<file path="src/rtl/alu_arb_pkg.sv">
// Shared types and ALU opcode constants for the shared-ALU arbiter.
package alu_arb_pkg;

  localparam int unsigned OP_W = 4;

  typedef enum logic [1:0] {
    IDLE = 2'd0,
    EXEC = 2'd1,
    RESP = 2'd2
  } state_e;

  localparam logic [OP_W-1:0] OP_MUL    = 4'b0000;
  localparam logic [OP_W-1:0] OP_SUB    = 4'b0001;
  localparam logic [OP_W-1:0] OP_ADD    = 4'b0010;
  localparam logic [OP_W-1:0] OP_NOT    = 4'b0011;
  localparam logic [OP_W-1:0] OP_NEG    = 4'b0100;
  localparam logic [OP_W-1:0] OP_AND    = 4'b0101;
  localparam logic [OP_W-1:0] OP_OR     = 4'b0110;
  localparam logic [OP_W-1:0] OP_XOR    = 4'b0111;
  localparam logic [OP_W-1:0] OP_SLL    = 4'b1000;
  localparam logic [OP_W-1:0] OP_SRL    = 4'b1001;
  localparam logic [OP_W-1:0] OP_SL2ADD = 4'b1010;
  localparam logic [OP_W-1:0] OP_MAX    = 4'b1010;

  function automatic logic op_illegal(input logic [OP_W-1:0] op);
    return op > OP_MAX;
  endfunction

endpackage

</file>
<file path="src/rtl/rr_arb2.sv">
// Two-way round-robin grant with a last-grant register (resets to 1 so req 0 wins the first tie).
module rr_arb2 (
  input  logic       clk,
  input  logic       reset,
  input  logic [1:0] req_i,
  input  logic       en_i,
  output logic [1:0] gnt_c_o,
  output logic       gnt_id_c_o
);

  logic last_q, last_d;

  always_comb begin
    gnt_c_o    = 2'b00;
    gnt_id_c_o = 1'b0;
    if (en_i) begin
      unique case (req_i)
        2'b01: begin gnt_c_o = 2'b01; gnt_id_c_o = 1'b0; end
        2'b10: begin gnt_c_o = 2'b10; gnt_id_c_o = 1'b1; end
        2'b11: begin
          gnt_c_o    = last_q ? 2'b01 : 2'b10;
          gnt_id_c_o = ~last_q;
        end
        default: begin gnt_c_o = 2'b00; gnt_id_c_o = 1'b0; end
      endcase
    end
    last_d = (|gnt_c_o) ? gnt_id_c_o : last_q;
  end

  always_ff @(posedge clk or posedge reset) begin
    if (reset) last_q <= 1'b1;
    else       last_q <= last_d;
  end

endmodule

</file>
<file path="src/rtl/alu_share_arb.sv">
// Shares one external combinational ALU between two clients: accept, execute, respond.
// Optional ALU_ARB_OPCHECK_EN: illegal opcodes are neutralised at accept and flagged via rspN_err.
module alu_share_arb
  import alu_arb_pkg::*;
#(
  parameter int unsigned WORD_LENGTH = 32
) (
  input  logic                   clk,
  input  logic                   reset,
  input  logic                   req0_valid,
  output logic                   req0_ready,
  input  logic [WORD_LENGTH-1:0] req0_dataA,
  input  logic [WORD_LENGTH-1:0] req0_dataB,
  input  logic [OP_W-1:0]        req0_control,
  input  logic                   req1_valid,
  output logic                   req1_ready,
  input  logic [WORD_LENGTH-1:0] req1_dataA,
  input  logic [WORD_LENGTH-1:0] req1_dataB,
  input  logic [OP_W-1:0]        req1_control,
  output logic                   rsp0_valid,
  input  logic                   rsp0_ready,
  output logic [WORD_LENGTH-1:0] rsp0_result,
  output logic                   rsp0_carry,
  output logic                   rsp0_err,
  output logic                   rsp1_valid,
  input  logic                   rsp1_ready,
  output logic [WORD_LENGTH-1:0] rsp1_result,
  output logic                   rsp1_carry,
  output logic                   rsp1_err,
  output logic [WORD_LENGTH-1:0] alu_dataA,
  output logic [WORD_LENGTH-1:0] alu_dataB,
  output logic [OP_W-1:0]        alu_control,
  input  logic [WORD_LENGTH-1:0] alu_dataC,
  input  logic                   alu_carry
);

  state_e                 state_q, state_d;
  logic [WORD_LENGTH-1:0] a_q, a_d, b_q, b_d, res_q, res_d;
  logic [OP_W-1:0]        ctl_q, ctl_d;
  logic                   id_q, id_d, carry_q, carry_d;
  logic [1:0]             gnt;
  logic                   gnt_id;
  logic                   sel0, sel1;

  rr_arb2 u_rr (
    .clk        (clk),
    .reset      (reset),
    .req_i      ({req1_valid, req0_valid}),
    .en_i       (state_q == IDLE),
    .gnt_c_o    (gnt),
    .gnt_id_c_o (gnt_id)
  );

  // Ready is masked by reset so every output reads 0 while reset is held.
  assign req0_ready = gnt[0] & ~reset;
  assign req1_ready = gnt[1] & ~reset;

`ifdef ALU_ARB_OPCHECK_EN
  logic err_q, err_d;
`endif

  always_comb begin
    state_d = state_q;
    a_d     = a_q;
    b_d     = b_q;
    ctl_d   = ctl_q;
    id_d    = id_q;
    res_d   = res_q;
    carry_d = carry_q;
`ifdef ALU_ARB_OPCHECK_EN
    err_d   = err_q;
`endif
    unique case (state_q)
      IDLE: begin
        if (|gnt) begin
          id_d    = gnt_id;
          a_d     = gnt_id ? req1_dataA   : req0_dataA;
          b_d     = gnt_id ? req1_dataB   : req0_dataB;
          ctl_d   = gnt_id ? req1_control : req0_control;
`ifdef ALU_ARB_OPCHECK_EN
          err_d   = op_illegal(ctl_d);
          if (err_d) begin
            a_d   = '0;
            b_d   = '0;
            ctl_d = OP_MUL;
          end
`endif
          state_d = EXEC;
        end
      end
      EXEC: begin
        res_d   = alu_dataC;
        carry_d = alu_carry;
`ifdef ALU_ARB_OPCHECK_EN
        if (err_q) begin
          res_d   = '0;
          carry_d = 1'b0;
        end
`endif
        state_d = RESP;
      end
      RESP: begin
        if (id_q ? rsp1_ready : rsp0_ready) state_d = IDLE;
      end
      default: state_d = IDLE;
    endcase
  end

  always_ff @(posedge clk or posedge reset) begin
    if (reset) begin
      state_q <= IDLE;
      a_q     <= '0;
      b_q     <= '0;
      ctl_q   <= '0;
      id_q    <= 1'b0;
      res_q   <= '0;
      carry_q <= 1'b0;
`ifdef ALU_ARB_OPCHECK_EN
      err_q   <= 1'b0;
`endif
    end else begin
      state_q <= state_d;
      a_q     <= a_d;
      b_q     <= b_d;
      ctl_q   <= ctl_d;
      id_q    <= id_d;
      res_q   <= res_d;
      carry_q <= carry_d;
`ifdef ALU_ARB_OPCHECK_EN
      err_q   <= err_d;
`endif
    end
  end

  assign sel0 = (state_q == RESP) && !id_q;
  assign sel1 = (state_q == RESP) &&  id_q;

  assign rsp0_valid  = sel0;
  assign rsp1_valid  = sel1;
  assign rsp0_result = sel0 ? res_q : '0;
  assign rsp1_result = sel1 ? res_q : '0;
  assign rsp0_carry  = sel0 & carry_q;
  assign rsp1_carry  = sel1 & carry_q;
`ifdef ALU_ARB_OPCHECK_EN
  assign rsp0_err    = sel0 & err_q;
  assign rsp1_err    = sel1 & err_q;
`else
  assign rsp0_err    = 1'b0;
  assign rsp1_err    = 1'b0;
`endif

  assign alu_dataA   = a_q;
  assign alu_dataB   = b_q;
  assign alu_control = ctl_q;

endmodule
</file>
<file path="config.mk">
export PLATFORM = asap7
export DESIGN_NAME = alu_share_arb
export DESIGN_NICKNAME = d
export VERILOG_FILES = /design/src/rtl/alu_arb_pkg.sv /design/src/rtl/rr_arb2.sv /design/src/rtl/alu_share_arb.sv
export SDC_FILE = /design/constraint.sdc
export NUM_CORES = 1
export LEC_CHECK = 0
export ABC_CLOCK_PERIOD_IN_PS = 660
export BUFFER_PORTS_ARGS = -buffer_cell BUFx4_ASAP7_75t_R
export CAP_MARGIN = 40
export CORE_ASPECT_RATIO = 1.5
export CORE_MARGIN = 1
export CORE_UTILIZATION = 30
export CORNER = WC
export DETAILED_ROUTE_END_ITERATION = 8
export GPL_TIMING_DRIVEN = 0
export HOLD_SLACK_MARGIN = 5.0
export PLACE_DENSITY = 0.68
export RECOVER_POWER = 100
export SETUP_SLACK_MARGIN = 20.0
export SYNTH_ARGS = -nofsm -noshare
export SYNTH_HDL_FRONTEND = slang
export SYNTH_SLANG_ARGS = --single-unit
</file>
<file path="constraint.sdc">
# times in ps, capacitances in fF
create_clock -name clk -period 660 [get_ports clk]
set_input_delay 0 -clock clk [delete_from_list [all_inputs] [get_ports clk]]
set_output_delay 0 -clock clk [all_outputs]
set_load 0.5 [all_outputs]
</file>
==> run metrics, run 1 <==
number of flip-flops and latches in the synthesized netlist 105; CP Launch Type register; biggest area consumer among synthesized cells DFFASRHQNx1; post-synthesis simple-gate area fraction 23.9%; CTS tree done; total number of yosys warnings 1; antenna cell count 0; post-route clock skew 6.22 ps; count of buffers from port buffering 312; worst min path class in -> reg; Worst EP arrival 661 ps; Power Density 7520 nW/um^2; wire length of the first global-routing pass 4.35 mm; HPWL after DPL 2.12 mm; fmax 1790 MHz; sequential standard cell area 39.8 sq um; Final setup viols 0; capturing element type of the critical path register; placer's final routability congestion estimate 0.546; worst setup path startpoint state_q[1]; H-tree level count 3; root buffer cell BUFx4; clock transition at the registers of the reported paths 45 ps; Pins Over Slew Limit 0; final layout net count 1512; unrepaired setup endpoints after global routing false; area occupied by multi-input gates 33.7 sq um; maximum number of pins on one net before global-route repair 44; Synth-to-Final Area Change 63.0%; reg-to-reg endpoint alu_dataA[5]; Cells after DPL 1232; height of the chip 23.3 microns; average cell area after synthesis 0.138 sq um; Rel. slew slack 5.94%; Fillers 1572; setup TNS 0 ps; total clock sinks 105; global route overflow 0; antenna viol nets, final 0; overall routing resource usage 9.12%; starting utilization of the core area 30.4%; count of distinct cell types in the synthesized netlist 21; clock latency on the worst-skew pair 99 ps; Worst path most repeated cell BUFx2; number of global-route vias before repair 8527; sequential element share of the synthesized area 43.9%; num rows 78; total wire length after detailed routing 2.82 mm; via count 8555; depth of the worst register-to-register path 9; measured slew at the worst slew-check pin 301 ps; filler-free cell count of the finished design 1497; chip width 16.2 microns; share of the synthesized area in the top cell type 43.9%; cell count after synthesis 657; Slowest-stage cell, CP DFFASRHQNx1; share of layout cells above drive strength 1 60.0%; fin util 49.6%; Critical Path End alu_dataA[5]; final cycle utilization of the critical path 84.8%; share of the synthesized area in compound gates (AO/OA/AOI/OAI) 13.3%; maximum number of buffers from clock root to sink 2; DR iter-0 viols 131; Cell Chain, Critical Path AND2x4 > OAI21x1 > BUFx2 > INVx1 > BUFx2 > BUFx2 > OA211x2 > BUFx2 > BUFx4; cells taking the most area after synthesis DFFASRHQNx1 44%, OR3x1 13%, BUFx6f 9.7%, OA211x2 8.9%, NOR2x1 6.5%; category of the most critical setup path reg -> reg; clock buffers created by TritonCTS 9; CP max FO 10; max-cap violation count 0; area of the die 377 sq um; wire length per cell 1.88 microns; I/O pin count 315; minimum hold slack 17.9 ps; endpoints failing hold 0; result of the run finished clean; worst-case register-to-register setup slack 100 ps; dominant combinational cell family by area after synthesis simple AND/OR/NAND/NOR gates; DRC violations left 0; worst stage delay on the critical path 136 ps; area of the core 298 sq um; fraction of the mapped netlist area in adder cells 0%; clock period minus worst slack 560 ps; post-DR vias/cell 5.71; P_leak 1730 nW; Netlist Area Pre-Place 90.6 sq um; post-synthesis share of cell area spent on xor and xnor gates 0%; worst reg2reg path startpoint state_q[1]; maximum VDD drop 2.11 mV; data required time at the worst endpoint 761 ps; number of search-and-repair iterations in the first detailed-routing pass 4
-- placed cells by master, fill, tap and decap left out, drive strengths merged --
| cell type | Yosys | routed |
|---|---|---|
| NOR2 | 67 | 67 |
| OA211 | 69 | 69 |
| OR3 | 137 | 137 |
| OAI21 | 3 | 3 |
| AND2 | 2 | 2 |
| TIELO | 1 | 2 |
| OA21 | 34 | 34 |
| INV | 75 | 76 |
| AND3 | 3 | 3 |
| BUF | 120 | 698 |
| NAND2 | 38 | 38 |
| DFFASRHQN | 105 | 105 |
| AO21 | 2 | 2 |
| TIEHI | 1 | 105 |
-- worst min path at each step --
stage	end	slack [ps]	start	cells after the start
6_report	res_q[19]	18	alu_dataC[19]	5
5_1_grt	res_q[19]	6	alu_dataC[19]	5
3_3_place_gp	res_q[14]	52	alu_dataC[14]	2
2_1_floorplan	carry_q	15	alu_carry	1
4_1_cts	alu_dataA[25]	6	req1_dataA[25]	4
3_5_place_dp	alu_dataB[11]	45	reset	2
-- power breakdown --
group	leakage (nW)	internal [mW]	total, mW	switching [mW]
logic	1420	0.448	0.711	0.261
clock network	31.9	0.0388	0.0866	0.0478
registers	279	0.267	0.314	0.0467
total	1730	0.754	1.11	0.356
-- metrics by stage --
step                      area [sq um]  total power, mW  worst slack (ps)
after CTS                          152             1.20               116
after global placement             132            0.997               118
after detailed placement           132            0.999               211
final                              148             1.11               100
after floorplan                   95.2            0.792               250
after global routing               148             1.16              71.7
-- critical path, delay by kind of cell, from the launching register on --
kind	cells	cell delay, ps
compound gates	2	70
buf+inv	6	297
simple gates	1	53
flops	1	136
-- Yosys cell counts --
library cell,instances
BUFx6f,60
TIEHIx1,1
AND2x2,1
INVx3,1
BUFx5,6
BUFx3,16
OA21x2,34
OAI21x1,3
BUFx2,36
AND3x2,1
BUFx4f,2
INVx1,74
AND2x4,1
NOR2x1,67
TIELOx1,1
OR3x1,137
AO21x1,2
NAND2x1,38
OA211x2,69
AND3x1,2
DFFASRHQNx1,105
-- flip-flops by register name (all words and copies together) (netlist names) --
register	flops
alu_dataA	32
alu_dataB	32
res_q	32
alu_control	4
state_q	2
carry_q	1
id_q	1
u_rr.last_q	1
-- per-layer routing --
metal  routed length, microns  GRT usage (%)  share of wire, %
M7                          0              0                 0
M6                          0              0                 0
M5                        221           4.57               7.8
M4                        251           2.78               8.9
M3                       1410           19.8                50
M2                        937           17.3                33
-- final cells by class --
| cell class | count | area share, % |
|---|---|---|
| tie | 107 | 3.17 |
| clock inverter | 1 | 0.0493 |
| multi-input combinational | 355 | 22.8 |
| sequential | 105 | 26.9 |
| inverter | 75 | 2.22 |
| timing repair buffer | 564 | 34.0 |
| buffer | 120 | 6.57 |
| clock buffer | 14 | 1.18 |
| tap | 156 | 3.08 |
-- what timing repair did --
| action | CTS | global route |
|---|---|---|
| setup buffers | 0 | 0 |
| endpoints found under the setup margin | 0 | 0 |
| hold endpoints to repair | 182 | 4 |
| hold buffers | 246 | 4 |
-- cell families after synthesis --
group                  after synthesis
buffers and inverters              195
AND/OR/NAND/NOR                    247
flip-flops                         105
other                                2
AO/OA/AOI/OAI                      108
Power figures use the tool's default switching activity.
==> inputs of run 2 (changes only) <==
Settings changed: ABC_AREA set to 1, ABC_CLOCK_PERIOD_IN_PS 660 to 550, PLACE_DENSITY 0.68 to 0.66.
Clock period 660 ps to 550 ps, I/O delays scaled along.
==> run metrics, run 2 <==
power dissipated by switching net loads 0.541 mW (+52%); maximum number of buffers from clock root to sink 2 (unchanged); maximum number of pins on one net before global-route repair 47 (+6.8%); DR iter-0 viols 93 (-29%); Fillers 1455 (-7.4%); data required time at the worst endpoint 626 ps (-135 ps); sequential standard cell area 39.8 sq um (unchanged); share of the synthesized area in the top cell type 43.9% (about the same); antenna cell count 0 (unchanged); Synth-to-Final Area Change 92.8%; worst min path class in -> reg; endpoints failing hold 0 (unchanged); num rows 78 (unchanged); share of power burned in the clock network 7.4% (-0.4 points); most instantiated library cell after synthesis INVx1; root buffer cell BUFx4; worst stage delay on the critical path 125 ps (-11 ps); worst reg2reg path startpoint state_q[0]; average cell area after synthesis 0.131 sq um (-4.7%); unrepaired setup endpoints after global routing false; most frequent standard cell in the layout excluding fill and tap cells BUFx2; via count 9772 (+14%); async set-reset flop share out of synthesis 100% (unchanged); starting utilization of the core area 30.4% (about the same); total number of yosys warnings 1 (unchanged); global route overflow 0 (unchanged); startpoint of the tightest hold check path req0_dataA[7]; Power Density 8330 nW/um^2 (+11%); WHS Endpoint alu_dataA[7]; number of global-route vias before repair 8465 (-0.73%); H-tree level count 3 (unchanged); measured slew at the worst slew-check pin 329 ps (+27.8 ps); reg-to-reg endpoint alu_dataB[19]; switching fraction of total power 37.2% (+5.2 points); cell count of the worst hold path 6 (+1); worst-case register-to-register setup slack 62 ps (-38 ps); Pins Over Slew Limit 47 (+47); chip width 16.2 microns (about the same); setup TNS 0 ps (unchanged); total clock sinks 105 (unchanged); antenna viol nets, final 0 (unchanged); count of distinct cell types in the synthesized netlist 23 (+9.5%); category of the most critical setup path reg -> reg; Netlist Area Pre-Place 90.6 sq um (about the same); CP Launch Type register; share of layout cells above drive strength 1 61.9% (+1.9 points); area occupied by multi-input gates 41.7 sq um (+24%); internal power component 0.911 mW (+21%); Rel. slew slack -2.75% (-8.7 points); wire length of the first global-routing pass 4.24 mm (-2.3%); HPWL after DPL 2.10 mm (-0.98%); dpl cell area 132 sq um (about the same); Cell Chain, Critical Path NAND2x1 > AOI21x1 > BUFx2 > INVx3 > BUFx2 > NOR2x1 > BUFx2 > OAI21x1 > BUFx2; biggest area consumer among synthesized cells DFFASRHQNx1; CTS tree done; sequential element share of the synthesized area 43.9% (about the same); Final setup viols 0 (unchanged); cell count after synthesis 689 (+4.9%); post-route clock skew 7.13 ps (+0.908 ps); area of the die 377 sq um (about the same); number of search-and-repair iterations in the first detailed-routing pass 3 (-1); violated checks max-slew violations; fmax 2050 MHz (+15%); Worst path most repeated cell BUFx2; share of total power in sequential cells 25.2% (-3.1 points); Slowest-stage cell, CP DFFASRHQNx1; clock latency on the worst-skew pair 102 ps (+3 ps); placer's final routability congestion estimate 0.542 (-0.70%); count of buffers from port buffering 312 (unchanged); total wire length after detailed routing 3.15 mm (+12%); height of the chip 23.3 microns (about the same); max-cap violation count 0 (unchanged); clock period minus worst slack 488 ps (-71.7 ps); leading post-synthesis cells by instance count 111 x INVx1, 105 x DFFASRHQNx1, 105 x NAND2x1, 71 x AOI21x1, 69 x OAI21x1; relative contribution of combinational cells to total power 67.3% (+3.3 points); DRC violations left 0 (unchanged); wire length per cell 1.71 microns (-9.4%); dominant register cell in the synthesized netlist DFFASRHQNx1; maximum VDD drop 2.65 mV (+26%); CP max FO 10 (unchanged); clock buffers created by TritonCTS 9 (unchanged); number of flip-flops and latches in the synthesized netlist 105 (unchanged); result of the run complete, but fails checks; clock transition at the registers of the reported paths 49 ps (+4 ps); most frequent cells in the layout 608 x BUFx2, 321 x BUFx4, 111 x INVx1; P_leak 2120 nW (+22%); final layout net count 1859 (+23%); Worst EP arrival 564 ps (-97 ps); overall routing resource usage 8.96% (-0.16 points); final cycle utilization of the critical path 88.8% (+3.9 points); Post-Layout Inst Area 175 sq um (+18%); post-CTS resize count 0; I/O pin count 315 (unchanged); post-DR vias/cell 5.30 (-7.3%); cells taking the most area after synthesis DFFASRHQNx1 44%, NAND2x1 10%, AOI21x1 9.1%, OAI21x1 8.9%, NOR2x1 6.6%; depth of the worst register-to-register path 9 (unchanged); capturing element type of the critical path register; area of the core 298 sq um (unchanged)
==> run 2: what timing repair did <==
item                      4_1_cts  5_1_grt
hold endpoints to repair      208      103
setup buffers                   0        0
hold buffers                  257      308
==> run 2: cells by family (layout without fill, tap and decap cells) <==
family,Yosys count,count (layout),share of synthesized area (%)
simple gates,246,246,23.9
buf+inv,160,1055,9.95
compound gates,176,176,22.1
flops,105,105,43.9
other cells,2,107,0.0966
==> run 2: per-layer routing <==
metal	part of all wire, %	up-vias	routed length [microns]	track usage, %
M3	53	590	1680	19.1
M6	0	0	0	0
M5	7.1	0	225	5.24
M1	-	3973	-	-
M7	0	-	0	0
M4	9.1	199	288	3.80
M2	30	5010	951	15.8
==> run 2: worst max path at each step <==
stage                            endpoint  slack, ps         from
final                       alu_dataB[19]         62   state_q[0]
after global routing        alu_dataB[19]         40   state_q[0]
after CTS                 rsp0_result[28]         65   state_q[1]
after detailed placement    alu_dataA[18]        148  u_rr.last_q
after global placement         req0_ready         15        reset
after floorplan             alu_dataA[10]        192   state_q[0]
==> run 2: power groups by stage <==
stage | combinational [mW] | clock [mW] | sequential [mW]
floorplan | 0.498 | 0 | 0.369
global placement | 0.748 | 0 | 0.374
detailed placement | 0.754 | 0 | 0.373
CTS | 0.878 | 0.111 | 0.367
global route | 1.03 | 0.116 | 0.372
finish | 0.979 | 0.108 | 0.367
==> run 2: final cells by class <==
type / instances / area share [%]
clock buffers: 12 / 0.877
repair buffers: 879 / 41.9
multi-input cells: 422 / 23.9
tie cells: 107 / 2.68
flip-flops and latches: 105 / 22.8
inverters: 113 / 2.86
plain buffers: 47 / 2.20
well taps: 156 / 2.61
clock inverters: 4 / 0.217
==> run 2: critical path: cells and delay by family, from the launching register on <==
kind	cells	cell delay [ps]
flops	1	125
simple gates	2	72
buf+inv	5	220
compound gates	2	39
==> run 2: stage by stage <==
| step | power, mW | std cells | utilization [%] | setup slack, ps | hold WS [ps] |
|---|---|---|---|---|---|
| after floorplan | 0.867 | 794 | - | 192 | 9.78 |
| after global placement | 1.12 | 1262 | 44.2 | 14.9 | 47.8 |
| after detailed placement | 1.13 | 1264 | 44.5 | 148 | 36.5 |
| after CTS | 1.36 | 1537 | 51.4 | 65.3 | -72.9 |
| after global routing | 1.52 | 1845 | 58.6 | 39.9 | 3.59 |
| final | 1.45 | 1845 | 58.6 | 61.7 | 13.0 |
==> inputs of run 3 (changes only) <==
Settings changed: MAX_ROUTING_LAYER set to M5.
==> run metrics, run 3 (same netlist as run 2, synthesis figures left out) <==
result of the run complete, but fails checks; violated checks max-slew violations; H-tree level count 3 (unchanged); CP max FO 10 (unchanged); internal power component 0.913 mW (+0.14%); DR WL M4 262 microns (-9.0%); post-CTS resize count 0 (unchanged); num rows 78 (unchanged); switching fraction of total power 37.2% (+0.058 points); highest metal used M5; share of layout cells above drive strength 1 61.9% (unchanged); worst setup path startpoint state_q[0]; M2 wire length 983 microns (+3.4%); wire length of the first global-routing pass 4.24 mm (-0.19%); starting utilization of the core area 30.4% (unchanged); clock period minus worst slack 487 ps (-0.932 ps); total wire length after detailed routing 3.17 mm (+0.76%); maximum number of buffers from clock root to sink 2 (unchanged); chip width 16.2 microns (unchanged); final layout net count 1859 (unchanged); Fillers 1464 (+0.62%); global route overflow 0 (unchanged); antenna viol nets, final 0 (unchanged); height of the chip 23.3 microns (unchanged); Final setup viols 0 (unchanged); area of the die 377 sq um (unchanged); via count 9833 (+0.62%); category of the most critical setup path reg -> reg; total clock sinks 105 (unchanged); worst min path class in -> reg; maximum number of pins on one net before global-route repair 47 (unchanged); P_leak 2120 nW (about the same); setup TNS 0 ps (unchanged); post-DR vias/cell 5.33 (+0.62%); maximum VDD drop 2.81 mV (+6.2%); placer's final routability congestion estimate 0.595 (+9.7%); wire length per cell 1.72 microns (+0.76%); most frequent standard cell in the layout excluding fill and tap cells BUFx2; CP Launch Type register; clock latency on the worst-skew pair 102 ps (about the same); fmax 2050 MHz (+0.19%); HPWL after DPL 2.10 mm (unchanged); total length of routed M3 wires 1.69 mm (+0.59%); most frequent cells in the layout 608 x BUFx2, 321 x BUFx4, 111 x INVx1; root buffer cell BUFx4; clock transition at the registers of the reported paths 48 ps (about the same); relative contribution of combinational cells to total power 67.4% (about the same); Power Density 8350 nW/um^2 (+0.24%); CTS tree done; I/O pin count 315 (unchanged); endpoints failing hold 0 (unchanged); measured slew at the worst slew-check pin 331 ps (+2.43 ps); number of search-and-repair iterations in the first detailed-routing pass 4 (+1); Rel. slew slack -3.51% (-0.76 points); data required time at the worst endpoint 626 ps (about the same); number of global-route vias before repair 8458 (-0.083%); clock buffers created by TritonCTS 9 (unchanged); DR iter-0 viols 118 (+27%); post-route clock skew 6.90 ps (-0.227 ps); startpoint of the tightest hold check path req0_dataA[7]; final cycle utilization of the critical path 88.6% (-0.17 points); DRC violations left 0 (unchanged); capturing element type of the critical path register; share of total power in sequential cells 25.2% (about the same); worst-case register-to-register setup slack 63 ps (about the same); Worst EP arrival 563 ps (about the same); antenna cell count 0 (unchanged); minimum hold slack 13.5 ps (+0.452 ps); unrepaired setup endpoints after global routing false; power dissipated by switching net loads 0.543 mW (+0.39%); Synth-to-Final Area Change 92.8% (unchanged); overall routing resource usage 11.7% (+2.7 points); max-cap violation count 0 (unchanged); Pins Over Slew Limit 47 (unchanged); area of the core 298 sq um (unchanged); count of buffers from port buffering 312 (unchanged); share of power burned in the clock network 7.4% (about the same); worst reg2reg path startpoint state_q[0]
-- run 3: cell counts in the layout (fill, tap and decap cells not counted) --
No cell type changed its count.
-- run 3: layout make-up --
cell class | count | area [sq um] | area share (%)
well taps | 156 | 4.55 | 2.61
clock buffers | 12 | 1.53 | 0.877
tie cells | 107 | 4.68 | 2.68
flip-flops and latches | 105 | 39.8 | 22.8
inverters | 113 | 4.99 | 2.86
plain buffers | 47 | 3.83 | 2.20
multi-input cells | 422 | 41.7 | 23.9
repair buffers | 879 | 73.2 | 41.9
clock inverters | 4 | 0.379 | 0.217
-- run 3: routing by layer --
layer	up-vias	track usage, %
M7	-	-
M6	0	-
M5	0	5.34
M4	198	3.62
M3	556	19.0
M2	5106	15.9
M1	3973	-
-- run 3: power by group through the flow --
| stage | Sequential (mW) | Combinational (mW) | Clock [mW] |
|---|---|---|---|
| final | 0.367 | 0.982 | 0.108 |
| after global routing | 0.372 | 1.03 | 0.115 |
| after CTS | 0.367 | 0.878 | 0.111 |
| after detailed placement | 0.373 | 0.754 | 0 |
| after global placement | 0.374 | 0.748 | 0 |
| after floorplan | 0.369 | 0.498 | 0 |
-- run 3: metrics by stage --
step                      power, mW  setup slack [ps]  cell area [sq um]  util (%)  instances
final                          1.46              62.7                175      58.6       1845
after global routing           1.52              39.0                175      58.6       1845
after detailed placement       1.13               148                132      44.5       1264
after floorplan               0.867               192               95.2         -        794
after CTS                      1.36              65.2                153      51.4       1537
after global placement         1.12              14.8                132      44.2       1262
-- run 3: final timing paths --
kind                            depth (start not counted)        endpoint
worst min register to register                          2            id_q
worst max register to register                          9   alu_dataB[19]
worst max-delay path                                    9   alu_dataB[19]
min in group asynchronous                               6  alu_control[2]
max in group asynchronous                               6     u_rr.last_q
worst min-delay path                                    6    alu_dataA[7]
-- run 3: what timing repair did --
| action | in CTS | in global routing |
|---|---|---|
| hold buffers | 257 | 308 |
| setup buffers | 0 | 0 |
| setup endpoints to repair | 0 | 0 |
| endpoints found under the hold margin | 208 | 103 |
-- run 3: worst max-delay path: stages (launching register included) --
cell	delay, ps
DFFASRHQNx1	124
NAND2x1	41
AOI21x1	20
BUFx2	51
INVx3	32
BUFx2	70
NOR2x1	31
BUFx2	37
OAI21x1	19
BUFx2	30
